**config.mk**
```make
export PLATFORM = ihp-sg13g2
export DESIGN_NAME = uart_loop_fifo_flat
export DESIGN_NICKNAME = d
export VERILOG_FILES = /design/src/rtl/uart_loop_fifo_if.sv /design/src/rtl/uart_loop_fifo.sv /design/src/flat_wrapper.sv
export SDC_FILE = /design/constraint.sdc
export NUM_CORES = 1
export LEC_CHECK = 0
export ABC_AREA = 1
export BUFFER_PORTS_ARGS = -buffer_cell sg13g2_buf_2
export CAP_MARGIN = 20
export CORE_MARGIN = 17
export CORE_UTILIZATION = 50
export DETAILED_ROUTE_END_ITERATION = 12
export PLACE_DENSITY_LB_ADDON = 0.2
export SYNTH_ARGS = -nofsm -noshare
export SYNTH_HDL_FRONTEND = slang
export SYNTH_SLANG_ARGS = --single-unit
```
**constraint.sdc**
```tcl
create_clock -name sys_clk -period 1.6 [get_ports sys_clk]
set_clock_uncertainty 0.2 [all_clocks]
set_input_delay 0.08 -clock sys_clk [delete_from_list [all_inputs] [get_ports sys_clk]]
set_output_delay 0.08 -clock sys_clk [all_outputs]
set_load 0.005 [all_outputs]
```
**src/rtl/uart_loop_fifo_if.sv**
```systemverilog
// Handshake bundle between the receiver, the loopback FIFO stage and the transmitter.
// The stage itself uses the slave view; whatever drives and observes it uses master.
interface uart_loop_fifo_if #(
  parameter int ADDR_W = 4
) ();

  logic              recv_done;
  logic [7:0]        recv_data;
  logic              tx_busy;
  logic              send_en;
  logic [7:0]        send_data;
  logic [ADDR_W:0]   fifo_count;
  logic              overflow;

  modport master (
    output recv_done, recv_data, tx_busy,
    input  send_en, send_data, fifo_count, overflow
  );

  modport slave (
    input  recv_done, recv_data, tx_busy,
    output send_en, send_data, fifo_count, overflow
  );

endinterface

```
**src/rtl/uart_loop_fifo.sv**
```systemverilog
// FIFO-buffered byte loopback between uart_recv and uart_send.
// Every rising edge of recv_done stores one byte; a small FSM drains the FIFO
// one byte per transmitter frame using the tx_busy handshake, with a timeout
// so a request the transmitter never acknowledges cannot stall the stage.
module uart_loop_fifo #(
  parameter int DEPTH  = 16,
  parameter int ADDR_W = 4
) (
  input logic             sys_clk,
  input logic             sys_rst,
  uart_loop_fifo_if.slave bus
);

  typedef enum logic [1:0] {
    IDLE,
    ISSUE,
    WAIT_BUSY,
    WAIT_DONE
  } state_t;

  localparam logic [ADDR_W:0]   FULL_COUNT   = (ADDR_W + 1)'(DEPTH);
  localparam logic [ADDR_W:0]   COUNT_ONE    = (ADDR_W + 1)'(1);
  localparam logic [ADDR_W-1:0] PTR_ONE      = ADDR_W'(1);
  localparam logic [3:0]        TIMEOUT_LAST = 4'd14;

  state_t            state;
  logic              recv_done_d;
  logic [ADDR_W-1:0] wr_ptr;
  logic [ADDR_W-1:0] rd_ptr;
  logic [ADDR_W:0]   count;
  logic              overflow_flag;
  logic              send_pulse;
  logic [7:0]        send_byte;
  logic [3:0]        timer;
  logic [7:0]        mem [DEPTH];

  logic wr;
  logic rd;
  logic full;
  logic do_wr;

  // A pop in the same cycle frees a slot, so a write to a full FIFO still succeeds then.
  assign wr    = bus.recv_done & ~recv_done_d;
  assign full  = (count == FULL_COUNT);
  assign rd    = (state == IDLE) && (count != '0) && !bus.tx_busy;
  assign do_wr = wr && (!full || rd);

  assign bus.send_en    = send_pulse;
  assign bus.send_data  = send_byte;
  assign bus.fifo_count = count;
  assign bus.overflow   = overflow_flag;

  // Byte storage; contents are deliberately left unreset.
  always_ff @(posedge sys_clk) begin
    if (!sys_rst && do_wr) begin
      mem[wr_ptr] <= bus.recv_data;
    end
  end

  // Edge detect, write pointer, occupancy count and sticky overflow flag.
  always_ff @(posedge sys_clk) begin
    if (sys_rst) begin
      recv_done_d   <= 1'b0;
      wr_ptr        <= '0;
      count         <= '0;
      overflow_flag <= 1'b0;
    end else begin
      recv_done_d <= bus.recv_done;
      if (do_wr) begin
        wr_ptr <= wr_ptr + PTR_ONE;
      end
      if (wr && !do_wr) begin
        overflow_flag <= 1'b1;
      end
      case ({do_wr, rd})
        2'b10:   count <= count + COUNT_ONE;
        2'b01:   count <= count - COUNT_ONE;
        default: count <= count;
      endcase
    end
  end

  // Drain FSM: pop when idle and the transmitter is free, pulse send_en, then follow tx_busy.
  always_ff @(posedge sys_clk) begin
    if (sys_rst) begin
      state      <= IDLE;
      rd_ptr     <= '0;
      send_pulse <= 1'b0;
      send_byte  <= 8'h00;
      timer      <= 4'd0;
    end else begin
      send_pulse <= 1'b0;
      case (state)
        IDLE: begin
          if (rd) begin
            send_byte  <= mem[rd_ptr];
            rd_ptr     <= rd_ptr + PTR_ONE;
            send_pulse <= 1'b1;
            state      <= ISSUE;
          end
        end
        ISSUE: begin
          timer <= 4'd0;
          state <= WAIT_BUSY;
        end
        WAIT_BUSY: begin
          if (bus.tx_busy) begin
            state <= WAIT_DONE;
          end else if (timer == TIMEOUT_LAST) begin
            state <= IDLE;
          end else begin
            timer <= timer + 4'd1;
          end
        end
        WAIT_DONE: begin
          if (!bus.tx_busy) begin
            state <= IDLE;
          end
        end
        default: state <= IDLE;
      endcase
    end
  end

endmodule

```
**src/flat_wrapper.sv**
```systemverilog
// flat-port wrapper written by rule: the top's interface ports become plain ports
module uart_loop_fifo_flat 
#(
  parameter int DEPTH  = 16,
  parameter int ADDR_W = 4
)
  (sys_clk, sys_rst, bus_recv_done, bus_recv_data, bus_tx_busy, bus_send_en, bus_send_data, bus_fifo_count, bus_overflow);
  uart_loop_fifo_if #(.ADDR_W(ADDR_W)) bus_i ();
  input logic sys_clk;
  input logic sys_rst;
  input wire logic [$bits(bus_i.recv_done)-1:0] bus_recv_done;
  input wire logic [$bits(bus_i.recv_data)-1:0] bus_recv_data;
  input wire logic [$bits(bus_i.tx_busy)-1:0] bus_tx_busy;
  output wire logic [$bits(bus_i.send_en)-1:0] bus_send_en;
  output wire logic [$bits(bus_i.send_data)-1:0] bus_send_data;
  output wire logic [$bits(bus_i.fifo_count)-1:0] bus_fifo_count;
  output wire logic [$bits(bus_i.overflow)-1:0] bus_overflow;
  assign bus_i.recv_done = bus_recv_done;
  assign bus_i.recv_data = bus_recv_data;
  assign bus_i.tx_busy = bus_tx_busy;
  assign bus_send_en = bus_i.send_en;
  assign bus_send_data = bus_i.send_data;
  assign bus_fifo_count = bus_i.fifo_count;
  assign bus_overflow = bus_i.overflow;
  uart_loop_fifo #(.DEPTH(DEPTH), .ADDR_W(ADDR_W)) u_core (.sys_clk(sys_clk), .sys_rst(sys_rst), .bus(bus_i));
endmodule
```
==> out/qor.yml <==
violations: "fanout limit"
dieArea_um2: 40000
max-slew-margin-rel: 0.900
die_w_um: 200
min_period_ps: 1530
ys_ff_latch: 158
synthCells: 842
layout_commonest_cell: "nand2_1"
syn_avg_cell_area_um2: 16.3
ys_seq_area_frac: 0.562
leakagePower_uw: 0.715
grt_max_degree: 17
reg2regPathDepth: 9
path_clk_slew_ps: 30
worst_pin_slew_ps: 251
n_antenna_cell: 0
die_y_um: 200
synth_cell_types: 30
setup_violations: 0
grt_pass1_vias: 6540
period_share: 0.954
grt_usage: 0.0900
ant_nets: 0
nets: 1148
place_congestion: 0.463
drt_wl_total_mm: 26.4
fmax_mhz: 655
avgViaCountPerCell: 5.56
setup_tns_ps: 0
power.total_uw: 12200
r2r_slack_ps: 70
maxCapViolCount: 0
wl_per_cell_um: 23.2
cts_htree_levels: 5
area_delta_synth_final_pct: 25.0
holdPathEnd: "u_core.recv_done_d"
mostFrequentLayoutCells: "nand2_1 (164), tiehi (158), dfrbpq_1 (156)"
n_tap_cell: 0
hp-start: "bus_recv_done"
cts_sinks: 158
synth_area_um2: 13800
cts_tree: "built"
hold_viol: 0
first_iter_violations: 310
clk_latency_ps: 370
hold_class: "input pin to flip-flop"
status: "finished with violations"
worstPathMaxFanout: 8
r2r-start: "u_core.state[0]"
row_count: 43
routed-via-count: 6315
irDropWorstVdd_v: 0.0371
placed_area_um2: 15300
fanout_violations: 1
initial_core_util: 0.511
cp_data_arrival_time_ps: 1560
required_ps: 1630
drive_gt1_frac: 0.114
root_buffer: "buf_8"
overflow: 0
cellPowerDensity_nw_per_um2: 710
drc: 0
ys_warn_count: 1
end_kind: "flip-flop"
clock_path_buffers: 3
reg2reg_to: "u_core.mem[6][4]"
core_um2: 26900
detail_route.first_pass.iterations: 5
pre_cts_slack_ps: 28.1
fin_ws_ps: 73.2
hold_path_depth: 3
final_cell_area_um2: 17200
post-dp-hpwl_mm: 19.7
fill_cells: 1363
finalMaxSlewViolations: 0
start_kind: "input pin"
antenna_found_initial: 0
synth_top_area_cell: "dfrbpq_1"
portBuffers: 26
ioPinCount: 27
cts-buffers-inserted: 49
ys_top_cells_by_area: "dfrbpq_1 (56%), o21ai_1 (10%), nand2_1 (8.7%), nand3_1 (5.1%), nand2b_1 (3.6%)"
grt_first_pass_wirelength_mm: 41.3
yosysTopAreaCellShare: 0.562
worstSetupPathType: "input pin to flip-flop"
## state kept, by name, summed over array words and instances (netlist names)
signal,count
u_core.mem,128
u_core.timer,4
u_core.bus.fifo_count,5
u_core.recv_done_d,1
u_core.bus.send_data,8
u_core.state,2
u_core.wr_ptr,4
u_core.bus.send_en,1
u_core.bus.overflow,1
u_core.rd_ptr,4
## logic make-up (layout without fill, tap and decap cells)
group / count (synthesis) / in the layout / share of synthesized area
multiplexers: 2 / 2 / 0.00264
XOR/XNOR: 3 / 3 / 0.00316
flip-flops: 158 / 158 / 0.562
AO/OA/AOI/OAI: 221 / 221 / 0.150
other: 1 / 158 / 0.000527
AND/OR/NAND/NOR: 358 / 358 / 0.214
buffers and inverters: 99 / 236 / 0.0671
## Yosys cell counts
master	instances
a21o_1	1
a21oi_1	49
a221oi_1	8
a22oi_1	11
and2_1	3
and3_1	1
buf_1	32
buf_2	10
buf_4	15
buf_8	8
dfrbpq_1	158
inv_1	31
inv_2	2
inv_4	1
mux2_1	2
nand2_1	165
nand2_2	5
nand2b_1	55
nand3_1	77
nand3b_1	1
nand4_1	1
nor2_1	28
nor2_2	2
nor2b_1	9
nor3_1	7
nor3_2	3
nor4_1	1
o21ai_1	152
tiehi	1
xnor2_1	3
## final cells by class
class                           instances  area (µm²)  share of cell area
Clock inverter                          2        10.9            0.000633
Timing Repair Buffer                  151        1490              0.0868
Multi-Input combinational cell        584        5110               0.297
Inverter                               34         196              0.0114
Sequential cell                       158        7740               0.450
Clock buffer                           49        1500              0.0874
Tie cell                              158        1150              0.0667
## critical path: stages
cell and delay [ps]:
dlygate4sd3_1 360, buf_2 100, nor3_2 130, nor3_2 70, nor2_2 80, inv_2 70
nor3_2 120, buf_8 110, nand3_1 140, buf_1 170, o21ai_1 130
## metrics by stage
step / hold slack (ps) / cells / util
2_1_floorplan: -29.9 / 999 / -
3_3_place_gp: 44.6 / 1062 / 0.570
3_5_place_dp: 45.1 / 1062 / 0.570
4_1_cts: 32.8 / 1125 / 0.634
5_1_grt: 38.6 / 1136 / 0.639
6_report: 57.6 / 1136 / 0.639
## where the power goes
part	internal [µW]	total [µW]	switching, µW
clock network	2970	4270	1310
logic	750	1840	1090
registers	5930	6110	180
## worst max path at each step
| stage | start | endpoint | slack [ps] |
|---|---|---|---|
| CTS | u_core.bus.fifo_count[2] | u_core.mem[3][4] | 30 |
| detailed placement | u_core.bus.fifo_count[2] | u_core.mem[10][7] | 30 |
| finish | bus_tx_busy | u_core.mem[6][4] | 70 |
| global route | u_core.state[0] | u_core.mem[6][4] | -20 |
| floorplan | u_core.state[1] | u_core.mem[14][5] | 250 |
| global placement | u_core.bus.fifo_count[1] | u_core.mem[14][5] | 40 |
## routing by layer
| metal | wire (µm) | track usage |
|---|---|---|
| Metal2 | 13700 | 0.210 |
| Metal3 | 12300 | 0.156 |
| Metal4 | 358 | 0 |
| Metal5 | 0 | 0 |
## repair_timing
item	in CTS	in global routing
endpoints found under the setup margin	2	88
pin swaps	1	4
cloned	0	0
resized for setup	0	15
setup buffers	1	11
hold endpoints to repair	87	0
hold buffers	11	0
(Power assumes the default switching activity.)
